<file path="config.mk">
export PLATFORM = asap7
export DESIGN_NAME = tim_time_base
export DESIGN_NICKNAME = d
export VERILOG_FILES = /design/src/rtl/tim_pkg.sv /design/src/rtl/tim_prescaler.sv /design/src/rtl/tim_time_base.sv
export SDC_FILE = /design/constraint.sdc
export NUM_CORES = 1
export LEC_CHECK = 0
export BUFFER_PORTS_ARGS = -buffer_cell BUFx2_ASAP7_75t_R
export CORE_UTILIZATION = 30
export CORNER = TC
export DETAILED_ROUTE_END_ITERATION = 10
export GPL_TIMING_DRIVEN = 0
export PLACE_DENSITY = 0.47
export RECOVER_POWER = 50
export SYNTH_ARGS = -nofsm -noshare
export SYNTH_HDL_FRONTEND = slang
export SYNTH_SLANG_ARGS = --single-unit
</file>
<file path="constraint.sdc">
# times in ps, capacitances in fF
create_clock -name clk_i -period 1514 [get_ports clk_i]
set_input_delay 75.7 -clock clk_i [delete_from_list [all_inputs] [get_ports clk_i]]
set_output_delay 75.7 -clock clk_i [all_outputs]
set_load 5 [all_outputs]
</file>
<file path="src/rtl/tim_pkg.sv">
// Shared definitions for the general-purpose timer.
//   cms_e          : counter alignment mode as carried on cms_i
//   DEF_CNT_WIDTH  : default counter / auto-reload width
//   DEF_PSC_WIDTH  : default prescaler width
package tim_pkg;

  typedef enum logic [1:0] {
    CMS_EDGE    = 2'b00,
    CMS_CENTER1 = 2'b01,
    CMS_CENTER2 = 2'b10,
    CMS_CENTER3 = 2'b11
  } cms_e;

  localparam int DEF_CNT_WIDTH = 16;
  localparam int DEF_PSC_WIDTH = 16;

endpackage

</file>
<file path="src/rtl/tim_prescaler.sv">
// Prescaler of the timer time base. Divides the kernel clock by psc_shadow+1.
// Ports:
//   clk_i   kernel clock
//   rst_i   synchronous active-high reset
//   en_i    count enable (counter enable of the timer)
//   clr_i   restart the division from zero (software update)
//   load_i  copy psc_i into the shadow register (update event)
//   psc_i   prescaler value, division = psc_i+1
//   tick_o  one-cycle tick; the counter advances on the edge where it is high
module tim_prescaler
  import tim_pkg::*;
#(
  parameter int PSC_WIDTH = DEF_PSC_WIDTH
) (
  input  logic                 clk_i,
  input  logic                 rst_i,
  input  logic                 en_i,
  input  logic                 clr_i,
  input  logic                 load_i,
  input  logic [PSC_WIDTH-1:0] psc_i,
  output logic                 tick_o
);

  localparam logic [PSC_WIDTH-1:0] PSC_ONE = {{(PSC_WIDTH-1){1'b0}}, 1'b1};

  logic [PSC_WIDTH-1:0] psc_cnt;
  logic [PSC_WIDTH-1:0] psc_shadow;

  assign tick_o = en_i && (psc_cnt == psc_shadow);

  always_ff @(posedge clk_i) begin
    if (rst_i) begin
      psc_cnt    <= '0;
      psc_shadow <= '0;
    end else begin
      if (load_i) begin
        psc_shadow <= psc_i;
      end
      if (clr_i) begin
        psc_cnt <= '0;
      end else if (en_i) begin
        psc_cnt <= tick_o ? '0 : psc_cnt + PSC_ONE;
      end
    end
  end

endmodule

</file>
<file path="src/rtl/tim_time_base.sv">
// Time base of the general-purpose timer: prescaler, counter, auto-reload
// shadow and update-event generation. Feeds every channel and the register block.
// Optional feature: define TIM_REPETITION_CNT_EN to add a repetition counter
// (ports rcr_i / rep_cnt_o) so that only every rcr_i+1 wraps become updates.
// Ports:
//   clk_i, rst_i          kernel clock, synchronous active-high reset
//   cen_i                 counter enable
//   dir_i                 0=up, 1=down (edge-aligned mode only)
//   cms_i                 00 edge-aligned, otherwise center-aligned
//   arpe_i                auto-reload preload enable
//   udis_i                update disable
//   urs_i                 only over/underflow requests the update flag
//   opm_i                 one-pulse mode
//   psc_i, arr_i          prescaler and auto-reload values
//   ug_i                  software update generation pulse
//   cnt_we_i, cnt_wdata_i counter write
//   rcr_i, rep_cnt_o      repetition value / count (optional)
//   cnt_o, dir_o          counter value, effective direction (1=down)
//   uev_o                 update event pulse, aligned with the wrapped counter value
//   uif_set_o             request to set the update interrupt flag
//   cen_clr_o             request to clear the counter enable (one-pulse mode)
// dir_o is the only piece of control state; it doubles as the observable
// up/down phase of center-aligned counting.
module tim_time_base
  import tim_pkg::*;
#(
  parameter int CNT_WIDTH = DEF_CNT_WIDTH,
  parameter int PSC_WIDTH = DEF_PSC_WIDTH
) (
  input  logic                 clk_i,
  input  logic                 rst_i,
  input  logic                 cen_i,
  input  logic                 dir_i,
  input  logic [1:0]           cms_i,
  input  logic                 arpe_i,
  input  logic                 udis_i,
  input  logic                 urs_i,
  input  logic                 opm_i,
  input  logic [PSC_WIDTH-1:0] psc_i,
  input  logic [CNT_WIDTH-1:0] arr_i,
  input  logic                 ug_i,
  input  logic                 cnt_we_i,
  input  logic [CNT_WIDTH-1:0] cnt_wdata_i,
`ifdef TIM_REPETITION_CNT_EN
  input  logic [7:0]           rcr_i,
  output logic [7:0]           rep_cnt_o,
`endif
  output logic [CNT_WIDTH-1:0] cnt_o,
  output logic                 dir_o,
  output logic                 uev_o,
  output logic                 uif_set_o,
  output logic                 cen_clr_o
);

  localparam logic [CNT_WIDTH-1:0] CNT_ONE = {{(CNT_WIDTH-1){1'b0}}, 1'b1};

  logic [CNT_WIDTH-1:0] cnt_q, cnt_nxt, arr_shadow;
  logic dir_q, dir_nxt;
  logic is_edge, tick_raw, tick, wrap, rep_zero, upd_wrap, uev_d;

  assign is_edge = (cms_i == CMS_EDGE);
  // Software update and counter writes both take the counter this cycle,
  // so a coincident prescaler tick must not count or wrap.
  assign tick    = tick_raw && !ug_i && !cnt_we_i;

  tim_prescaler #(
    .PSC_WIDTH(PSC_WIDTH)
  ) u_psc (
    .clk_i (clk_i),
    .rst_i (rst_i),
    .en_i  (cen_i),
    .clr_i (ug_i),
    .load_i(uev_d),
    .psc_i (psc_i),
    .tick_o(tick_raw)
  );

  always_comb begin
    cnt_nxt = cnt_q;
    dir_nxt = is_edge ? dir_i : dir_q;
    wrap    = 1'b0;
    if (ug_i) begin
      // Down-counting restarts from the incoming ARR, not the shadow.
      cnt_nxt = (is_edge && dir_i) ? arr_i : '0;
      if (!is_edge) dir_nxt = 1'b0;
    end else if (cnt_we_i) begin
      cnt_nxt = cnt_wdata_i;
    end else if (tick) begin
      if (is_edge) begin
        if (!dir_i) begin
          if (cnt_q == arr_shadow) begin
            cnt_nxt = '0;
            wrap    = 1'b1;
          end else begin
            cnt_nxt = cnt_q + CNT_ONE;
          end
        end else begin
          if (cnt_q == '0) begin
            cnt_nxt = arr_shadow;
            wrap    = 1'b1;
          end else begin
            cnt_nxt = cnt_q - CNT_ONE;
          end
        end
      end else if (arr_shadow == '0) begin
        cnt_nxt = '0;
        wrap    = 1'b1;
      end else if (!dir_q) begin
        // Center-aligned up phase: turning at the top is the overflow.
        // A counter already at/above the top (ARR lowered) turns at once.
        if (cnt_q >= arr_shadow) begin
          cnt_nxt = cnt_q - CNT_ONE;
          dir_nxt = 1'b1;
          wrap    = 1'b1;
        end else begin
          cnt_nxt = cnt_q + CNT_ONE;
          if (cnt_q + CNT_ONE == arr_shadow) begin
            dir_nxt = 1'b1;
            wrap    = 1'b1;
          end
        end
      end else begin
        // Center-aligned down phase: reaching zero is the underflow.
        if (cnt_q == '0) begin
          cnt_nxt = CNT_ONE;
          dir_nxt = 1'b0;
          wrap    = 1'b1;
        end else begin
          cnt_nxt = cnt_q - CNT_ONE;
          if (cnt_q == CNT_ONE) begin
            dir_nxt = 1'b0;
            wrap    = 1'b1;
          end
        end
      end
    end
  end

`ifdef TIM_REPETITION_CNT_EN
  logic [7:0] rep_q;

  assign rep_zero  = (rep_q == 8'd0);
  assign rep_cnt_o = rep_q;

  always_ff @(posedge clk_i) begin
    if (rst_i) begin
      rep_q <= 8'd0;
    end else if (ug_i) begin
      rep_q <= rcr_i;
    end else if (wrap) begin
      rep_q <= rep_zero ? rcr_i : rep_q - 8'd1;
    end
  end
`else
  assign rep_zero = 1'b1;
`endif

  assign upd_wrap = wrap && rep_zero;
  assign uev_d    = !udis_i && (ug_i || upd_wrap);

  always_ff @(posedge clk_i) begin
    if (rst_i) begin
      cnt_q      <= '0;
      dir_q      <= 1'b0;
      arr_shadow <= '0;
      uev_o      <= 1'b0;
      uif_set_o  <= 1'b0;
      cen_clr_o  <= 1'b0;
    end else begin
      cnt_q <= cnt_nxt;
      dir_q <= dir_nxt;
      if (!arpe_i || uev_d) begin
        arr_shadow <= arr_i;
      end
      uev_o     <= uev_d;
      uif_set_o <= !udis_i && (upd_wrap || (ug_i && !urs_i));
      // The counter wraps even with updates disabled, so one-pulse stop
      // follows the wrap itself.
      cen_clr_o <= opm_i && upd_wrap;
    end
  end

  assign cnt_o = cnt_q;
  assign dir_o = dir_q;

endmodule
</file>
==> qor.csv, run 1 <==
stage;metric;value;unit
global_routing;grt_max_degree;15;
worst_setup_path;slowest_delay;52;ps
detailed_routing;wl_m3;1.35;mm
worst_setup_path;cp.arrival;616;ps
logic_synthesis;ys_ff_latch;68;
detailed_routing;routed.top_layer;M5;
detailed_routing;first_iter_violations;233;
worst_setup_path;ff2ff_setup_slack;951;ps
global_routing;grt_pass1_vias;6664;
layout;mostFrequentLayoutCell;BUFx2;
layout;layout_common_cells;BUFx2, DFFHQNx1, INVx1, NAND2x1, OA211x2;
worst_setup_path;end_kind;register;
detailed_routing;drt-total-wl;2.78;mm
worst_setup_path;critical-path-top-delay-family;simple AND/OR/NAND/NOR gates;
layout;finish.utilization;0.347;
logic_synthesis;synth-simple-area-share;0.241;
clock_network;clockRootBuffer;BUFx4;
power;power.leakage;79.4;nW
logic_synthesis;yosysWarnings;1;
placement;gp_congestion;0.614;
logic_synthesis;yosys.area_share.adder;0.00155;
clock_network;path_clk_slew;29;ps
global_routing;grt_first_pass_wirelength;3.93;mm
worst_setup_path;cp_cell_sequence;BUFx2 -> OR5x1 -> BUFx3 -> OR5x1 -> BUFx3 -> OR3x2 -> AO22x1 -> OR5x1 -> OR4x1 -> AO31x2 -> NAND2x2 -> BUFx3 -> OA211x2;
worst_setup_path;required;1567;ps
power;total_power;0.000190;W
logic_synthesis;synth_comb_area_leader;compound AO/OA/AOI/OAI gates;
logic_synthesis;synth_top_area_cell;DFFHQNx1;
clock_network;postCtsHoldBufs;0;
power;p_per_area;1990;nW/um^2
timing;worst_slew_pin_slew;106;ps
layout;antenna_cells;0;
logic_synthesis;ys_types;39;
logic_synthesis;synth-compound-area-share;0.313;
global_routing;grt.overflow.total;0;
die;io_pins;80;
logic_synthesis;synth_ff_type;DFFHQNx1;
logic_synthesis;yosys.area_share.xor_xnor;0.131;
timing;final_hold_viol_count;0;
timing;timing.final.crit_share;0.372;
clock_network;cts_tree;done;
timing;fin_tns_setup;0;ps
detailed_routing;wl_m4;217;um
layout;nets;839;
die;die_w;18.8;um
clock_network;postCtsSetupBuffers;0;
timing;rsz0062_at_grt;no;
detailed_routing;vias;7309;
logic_synthesis;synth_top_area_share;0.235;
logic_synthesis;netlist_top_cells_area;DFFHQNx1, XNOR2x2, OA211x2, XOR2x2, NAND2x1;
logic_synthesis;netlist_area;84.5;sq um
worst_setup_path;critical_path_peak_fanout;10;
logic_synthesis;postSynthCellCount;693;
layout;area_growth;13.2;%
die;rows;61;
logic_synthesis;synth_area_per_cell;0.122;sq um
global_routing;gr-usage-all-layers;0.0943;
hold_path;hold_class;input pin to register;
clock_network;clock_latency;68;ps
logic_synthesis;synth_fp_nets;753;
clock_network;cts_buffer_depth;2;
timing;relSlewSlack;0.669;
run_status;status;complete, no violations;
detailed_routing;via_per_inst;8.07;
worst_setup_path;start_kind;register;
timing;slew_violations;0;
flow_run;drv_cap;0;
worst_setup_path;criticalPathCategory;register to register;
worst_setup_path;crit_buf_inv;4;
die;coreArea;276;sq um
die;die_y;18.8;um
die;dieArea;353;sq um
timing;clock-skew-final;5.75;ps
detailed_routing;ant_nets;0;
timing;setup_violations;0;
detailed_routing;wl_m2;1.12;mm
detailed_routing;post-route-drc-count;0;
detailed_routing;drt_first_pass_iters;5;
clock_network;clkSinkCount;68;
logic_synthesis;synthArstFlopShare;0;
timing;max_freq;1780;MHz
layout;drive_gt1_frac;0.445;
worst_setup_path;critPathSlowestCell;DFFHQNx1;
clock_network;cts_buffers;9;
placement;hpwl;2.13;mm
clock_network;h-tree-depth;3;
detailed_routing;wl_per_cell;3.06;um
clock_network;cts_resized;0;
timing;fin_crit;563;ps
logic_synthesis;yosysSeqAreaShare;0.235;
die;initial_core_util;0.306;
placement;port_buffers;75;
power;peakVddDrop;0.000452;V
-- flip-flops by register name, summed over array words and instances (netlist names) --
register and cells:
arr_shadow 16, u_psc.psc_shadow 16, uif_set_o 1, cen_clr_o 1
u_psc.psc_cnt 16, uev_o 1, dir_o 1, cnt_o 16
-- logic make-up after synthesis --
logic type	Yosys count
and+or+nand+nor	216
buffers and inverters	110
DFF	68
AOI/OAI and AO/OA	229
adders and majority gates	1
xor gates and xnor gates	69
-- per-stage QoR --
stage          instances  setup slack, ps  cell area, sq um  hold slack, ps
2_1_floorplan        693             1015              84.5            66.1
3_3_place_gp         890              968              93.5            68.5
3_5_place_dp         890              968              93.5            68.3
4_1_cts              906              965              95.7            21.3
5_1_grt              906              939              95.6            19.7
6_report             906              951              95.6            23.5
-- cell usage after synthesis (7+ instances only) --
cell type / count
AND2x2: 27
INVx1: 60
NOR2x1: 14
XNOR2x2: 38
AND4x1: 7
BUFx2: 41
OR5x1: 13
OA211x2: 50
OR2x2: 11
AO221x1: 17
OR4x1: 21
AO32x1: 11
AOI21x1: 11
AO21x1: 48
AND3x1: 42
OR3x1: 14
OA21x2: 44
NAND2x1: 54
AO22x1: 18
XOR2x2: 31
OAI21x1: 13
DFFHQNx1: 68
-- final cells by class --
| type | count | area [sq um] |
|---|---|---|
| well taps | 122 | 3.56 |
| inverters | 60 | 2.62 |
| flip-flops and latches | 68 | 19.8 |
| fillers | 1388 | 180 |
| clock buffers | 10 | 1.36 |
| repair buffers | 75 | 5.47 |
| multi-input cells | 515 | 58.0 |
| plain buffers | 50 | 3.89 |
| clock inverters | 6 | 0.860 |
-- final timing paths --
path	from	endpoint	cells after the start
hold reg to reg	u_psc.psc_cnt[13]	u_psc.psc_cnt[13]	2
setup / recovery	cnt_o[3]	arr_shadow[14]	13
setup reg to reg	cnt_o[3]	arr_shadow[14]	13
hold / removal	opm_i	cen_clr_o	2
-- where the power goes --
| group | leakage, nW | internal [W] | total [W] | switching, W |
|---|---|---|---|---|
| Combinational | 61.6 | 0.0000418 | 0.0000841 | 0.0000423 |
| Clock | 2.61 | 0.0000199 | 0.0000453 | 0.0000253 |
| Sequential | 15.2 | 0.0000575 | 0.0000610 | 0.00000350 |
| Total | 79.4 | 0.000119 | 0.000190 | 0.0000711 |
-- routing by layer --
layer | GRT usage | vias up
M7 | 0 | -
M6 | 0 | 0
M5 | 0.0253 | 0
M4 | 0.0234 | 88
M3 | 0.193 | 464
M2 | 0.216 | 4065
M1 | - | 2692
(Power assumes the default switching activity.)
==> run 2: changes to the inputs <==
- clock period: 1514 -> 580 ps (I/O delays scaled with it)
==> run 2 against run 1 <==
  * Critical path depth unchanged
  * Sequential share of layout area decreased by 0.51 points
  * Global-route usage about the same
  * Setup slack got worse by 920 ps
  * Total power increased to 2.6 times the previous value
  * Count of clock-buffer cells in the layout unchanged
  * Hold slack got worse by 21 ps
  * Cell area increased by 2.5%
  * Critical endpoint unchanged
==> qor.csv, run 2 (synthesis gave the netlist of run 1 again) <==
stage;metric;value;unit;change
layout;mostFrequentLayoutCell;BUFx2;;
clock_network;cts_resized;0;;unchanged
die;die_y;18.8;um;unchanged
detailed_routing;drt-total-wl;2.78;mm;+0.29%
clock_network;clock_latency;68;ps;about the same
timing;fin_crit;553;ps;-9.65 ps
layout;finalNonFillerCells;938;;+3.5%
worst_setup_path;end_kind;register;;
global_routing;grt_pass1_vias;6804;;+2.1%
clock_network;cts_buffer_depth;2;;unchanged
global_routing;gr-usage-all-layers;0.0947;;+0.000457
flow_run;drv_cap;0;;unchanged
global_routing;grt_first_pass_wirelength;3.96;mm;+0.76%
global_routing;grt_max_degree;15;;unchanged
placement;pre_cts_ws;34.2;ps;-934 ps
timing;max_freq;1810;MHz;+1.7%
timing;fin_tns_setup;0;ps;unchanged
timing;setup_violations;0;;unchanged
timing;slew_violations;0;;unchanged
die;dieArea;353;sq um;unchanged
die;io_pins;80;;unchanged
layout;fillers;1394;;+0.43%
worst_setup_path;startpoint;cnt_o[3];;
placement;port_buffers;75;;unchanged
power;total_power;0.000501;W;+160%
layout;drive_gt1_frac;0.467;;+0.0218
worst_setup_path;cp.arrival;607;ps;-9 ps
worst_setup_path;r2r-start;cnt_o[3];;
layout;antenna_cells;0;;unchanged
global_routing;busiest_layer;M2;;
timing;timing.final.crit_share;0.953;;+0.582
detailed_routing;post-route-drc-count;0;;unchanged
worst_setup_path;start_kind;register;;
clock_network;clockRootBuffer;BUFx4;;
timing;relSlewSlack;0.668;;-0.00110
die;die_w;18.8;um;unchanged
placement;post-place-cells;890;;unchanged
global_routing;grtUsagem3;0.195;;+0.00200
detailed_routing;vias;7426;;+1.6%
worst_setup_path;criticalPathCategory;register to register;;
worst_setup_path;critical_path_peak_fanout;10;;unchanged
placement;hpwl;2.13;mm;unchanged
die;rows;61;;unchanged
detailed_routing;first_iter_violations;229;;-1.7%
clock_network;cts_buffers;9;;unchanged
timing;clock-skew-final;5.66;ps;-0.0882 ps
power;peakVddDrop;0.00118;V;+160%
clock_network;cts_tree;done;;
timing;worst_slew_pin_slew;106;ps;+0.351 ps
clock_network;path_clk_slew;31;ps;+2 ps
detailed_routing;wl_per_cell;2.97;um;-3.1%
worst_setup_path;required;634;ps;-934 ps
placement;gp_congestion;0.614;;unchanged
run_status;status;complete, no violations;;
clock_network;h-tree-depth;3;;unchanged
detailed_routing;drt_first_pass_iters;4;;-1
die;initial_core_util;0.306;;unchanged
detailed_routing;via_per_inst;7.92;;-1.9%
global_routing;m2_usage;0.217;;+0.000514
hold_path;min_from;arr_i[10];;
power;power.leakage;81.9;nW;+3.1%
timing;rsz0062_at_grt;no;;
layout;nets;871;;+3.8%
power;p_per_area;5110;nW/um^2;+160%
clock_network;clkSinkCount;68;;unchanged
die;coreArea;276;sq um;unchanged
hold_path;hold_class;input pin to register;;
timing;final_hold_viol_count;0;;unchanged
timing;worst_slack;27.0;ps;-924 ps
timing;whs;2.49;ps;-21.0 ps
global_routing;use_m4;0.0231;;-0.000338
global_routing;grt.overflow.total;0;;unchanged
layout;layout_common_cells;BUFx2, DFFHQNx1, INVx1, NAND2x1, OA211x2;;
detailed_routing;ant_nets;0;;unchanged
layout;area_growth;16.1;%;
[run 2: per-layer routing]
layer	vias to the layer above	routed length [um]
M1	2756	-
M2	4088	1120
M3	487	1350
M4	93	224
M5	2	90
M6	0	0
M7	-	0
[run 2: area by class of cell]
class	instances	area (sq um)	share of cell area
Inverter	60	2.62	0.0268
Buffer	50	3.97	0.0405
Timing Repair Buffer	107	7.80	0.0796
Multi-Input combinational cell	515	58.0	0.592
Sequential cell	68	19.8	0.202
Clock buffer	10	1.36	0.0138
Clock inverter	6	0.860	0.00877
Tap cell	122	3.56	0.0363
[run 2: final timing paths]
kind	depth (start not counted)	slack [ps]	to
max reg2reg	13	27	arr_shadow[14]
min reg2reg	2	68	u_psc.psc_cnt[13]
max	13	27	arr_shadow[14]
min	3	2	cnt_o[10]
[run 2: where the power goes]
part | switching, W | internal (W)
clock | 0.0000666 | 0.0000521
combinational | 0.000111 | 0.000112
sequential | 0.00000921 | 0.000150
[run 2: repair_timing]
item                      4_1_cts  5_1_grt
hold buffers                   31        1
setup buffers                   0        0
hold endpoints to repair       26        1
[run 2: critical path: stages, from the launching register on]
cell and delay, ps:
DFFHQNx1 57, BUFx6f 26, OR5x1 47, BUFx3 28, OR5x1 49, BUFx3 26
OR3x2 46, AO22x1 32, OR5x1 46, OR4x1 43, AO31x2 34, NAND2x2 27
BUFx3 35, OA211x2 32
[run 2: stage by stage]
stage / instance area [sq um] / utilization
6_report: 98.0 / 0.356
5_1_grt: 98.0 / 0.356
4_1_cts: 98.0 / 0.355
3_5_place_dp: 93.5 / 0.339
3_3_place_gp: 93.5 / 0.339
2_1_floorplan: 84.5 / -
==> run 3: changes to the inputs <==
- HOLD_SLACK_MARGIN: not set -> 5.0
==> run 3 against run 2 <==
  * Final cell count is 1.7% higher
  * Via count is 0.85% higher
  * Setup slack worse by 0.40 ps
  * Maximum frequency hardly changed
  * Total power is 0.38% higher
  * Wire length is 0.36% higher
  * Hold slack better by 6.1 ps
  * Critical endpoint is now arr_shadow[15]
  * Largest cell class unchanged
  * Largest power group unchanged
==> qor.csv, run 3 (synthesis gave the netlist of run 1 again) <==
stage;metric;value;unit;change
run_status;status;complete, no violations;;
power;power_frac_clock;0.236;;about the same
layout;antenna_cells;0;;unchanged
die;coreArea;276;sq um;unchanged
layout;area_growth;17.4;%;
power;p_per_area;5070;nW/um^2;-0.80%
layout;drive_gt1_frac;0.477;;+0.0103
layout;finish.utilization;0.360;;+0.00423
layout;design_area;99.2;sq um;+1.2%
global_routing;gr-usage-all-layers;0.0951;;+0.000397
power;peakVddDrop;0.00118;V;about the same
worst_setup_path;critical_path_peak_fanout;10;;unchanged
timing;setup_violations;0;;unchanged
worst_setup_path;cp.arrival;607;ps;about the same
timing;whs;8.62;ps;+6.13 ps
worst_setup_path;end_kind;register;;
die;dieArea;353;sq um;unchanged
placement;placed_cell_area;93.5;sq um;unchanged
clock_network;cts_buffer_depth;2;;unchanged
worst_setup_path;slowest_delay;57;ps;about the same
detailed_routing;ant_nets;0;;unchanged
timing;rsz0062_at_grt;no;;
clock_network;clockRootBuffer;BUFx4;;
timing;worst_slew_pin_slew;105;ps;-1.47 ps
die;initial_core_util;0.306;;unchanged
power;power.leakage;83.0;nW;+1.3%
worst_setup_path;required;634;ps;about the same
power;internal_power;0.000316;W;+0.43%
detailed_routing;vias;7489;;+0.85%
power;combinationalPowerShare;0.447;;about the same
clock_network;cts_resized;0;;unchanged
placement;gp_congestion;0.614;;unchanged
global_routing;grt_pass1_vias;6909;;+1.5%
clock_network;clkSinkCount;68;;unchanged
timing;max_freq;1810;MHz;about the same
timing;relSlewSlack;0.673;;+0.00459
timing;slew_violations;0;;unchanged
timing;timing.final.crit_share;0.954;;about the same
hold_path;hold_class;input pin to register;;
layout;fillers;1401;;+0.50%
detailed_routing;drt-total-wl;2.79;mm;+0.36%
worst_setup_path;cp_cell_sequence;BUFx6f -> OR5x1 -> BUFx3 -> OR5x1 -> BUFx3 -> OR3x2 -> AO22x1 -> OR5x1 -> OR4x1 -> AO31x2 -> NAND2x2 -> BUFx3 -> OA211x2;;
power;power_switching;0.000187;W;+0.30%
detailed_routing;wl_per_cell;2.93;um;-1.3%
detailed_routing;post-route-drc-count;0;;unchanged
detailed_routing;first_iter_violations;188;;-18%
worst_setup_path;start_kind;register;;
power;switching_share;0.372;;about the same
layout;nets;887;;+1.8%
detailed_routing;via_per_inst;7.85;;-0.84%
timing;fin_crit;553;ps;+0.397 ps
global_routing;grt.overflow.total;0;;unchanged
die;io_pins;80;;unchanged
placement;hpwl;2.13;mm;unchanged
die;rows;61;;unchanged
die;die_w;18.8;um;unchanged
global_routing;grt_max_degree;15;;unchanged
clock_network;h-tree-depth;3;;unchanged
timing;final_hold_viol_count;0;;unchanged
die;die_y;18.8;um;unchanged
power;total_power;0.000503;W;+0.38%
timing;fin_tns_setup;0;ps;unchanged
global_routing;grt_first_pass_wirelength;3.98;mm;+0.51%
clock_network;cts_buffers;9;;unchanged
layout;layout_common_cells;BUFx2, DFFHQNx1, INVx1, NAND2x1, OA211x2;;
clock_network;cts_tree;done;;
clock_network;clock_latency;68;ps;about the same
layout;mostFrequentLayoutCell;BUFx2;;
worst_setup_path;criticalPathCategory;register to register;;
detailed_routing;drt_first_pass_iters;4;;unchanged
power;power_frac_seq;0.317;;about the same
clock_network;path_clk_slew;30;ps;about the same
flow_run;drv_cap;0;;unchanged
worst_setup_path;critPathSlowestCell;DFFHQNx1;;
timing;clock-skew-final;5.97;ps;+0.303 ps
placement;port_buffers;75;;unchanged
[run 3: cell types whose count changed in the layout (fill, tap and decap cells not counted)]
cell | previous run | this run
BUFx2 | 149 | 165
[run 3: power groups by stage]
stage	Sequential [W]	Clock [W]	Combinational (W)
after floorplan	0.000164	0	0.000179
after global placement	0.000165	0	0.000217
after detailed placement	0.000165	0	0.000217
after CTS	0.000159	0.000120	0.000223
after global routing	0.000160	0.000124	0.000233
final	0.000159	0.000119	0.000225
[run 3: final timing paths]
kind                startpoint           endpoint  slack, ps  cells past startpoint
max                   cnt_o[3]     arr_shadow[15]         27                     13
min                      cen_i   u_psc.psc_cnt[1]          9                      4
max reg2reg           cnt_o[3]     arr_shadow[15]         27                     13
min reg2reg  u_psc.psc_cnt[13]  u_psc.psc_cnt[13]         68                      2
[run 3: through the flow]
step / std cells / setup WS [ps]
after floorplan: 693 / 81.3
after global placement: 890 / 33.8
after detailed placement: 890 / 34.2
after CTS: 951 / 31.0
after global routing: 954 / 14.0
final: 954 / 26.6
[run 3: final cells by class]
type	count	area [sq um]	area share
plain buffers	50	3.97	0.0400
well taps	122	3.56	0.0359
flip-flops and latches	68	19.8	0.200
clock inverters	6	0.860	0.00867
clock buffers	10	1.36	0.0137
multi-input cells	515	58.0	0.585
repair buffers	123	8.97	0.0904
inverters	60	2.62	0.0265
[run 3: critical path, delay by kind of cell, from the launching register on]
kind / cells / cell delay, ps
buffers and inverters: 4 / 115
DFF: 1 / 57
and+or+nand+nor: 6 / 259
AOI/OAI and AO/OA: 3 / 98
[run 3: timing repair]
| item | 4_1_cts | 5_1_grt |
|---|---|---|
| hold endpoints to repair | 31 | 3 |
| setup buffers | 0 | 0 |
| endpoints found under the setup margin | 0 | 0 |
| hold buffers | 45 | 3 |
[run 3: routing by layer]
metal	share of wire	wire, um	vias to the layer above	global-route usage
M7	0	0	-	0
M6	0	0	0	0
M5	0.034	96	0	0.0260
M4	0.081	225	92	0.0231
M3	0.49	1360	476	0.196
M2	0.40	1110	4133	0.216
M1	-	-	2788	-
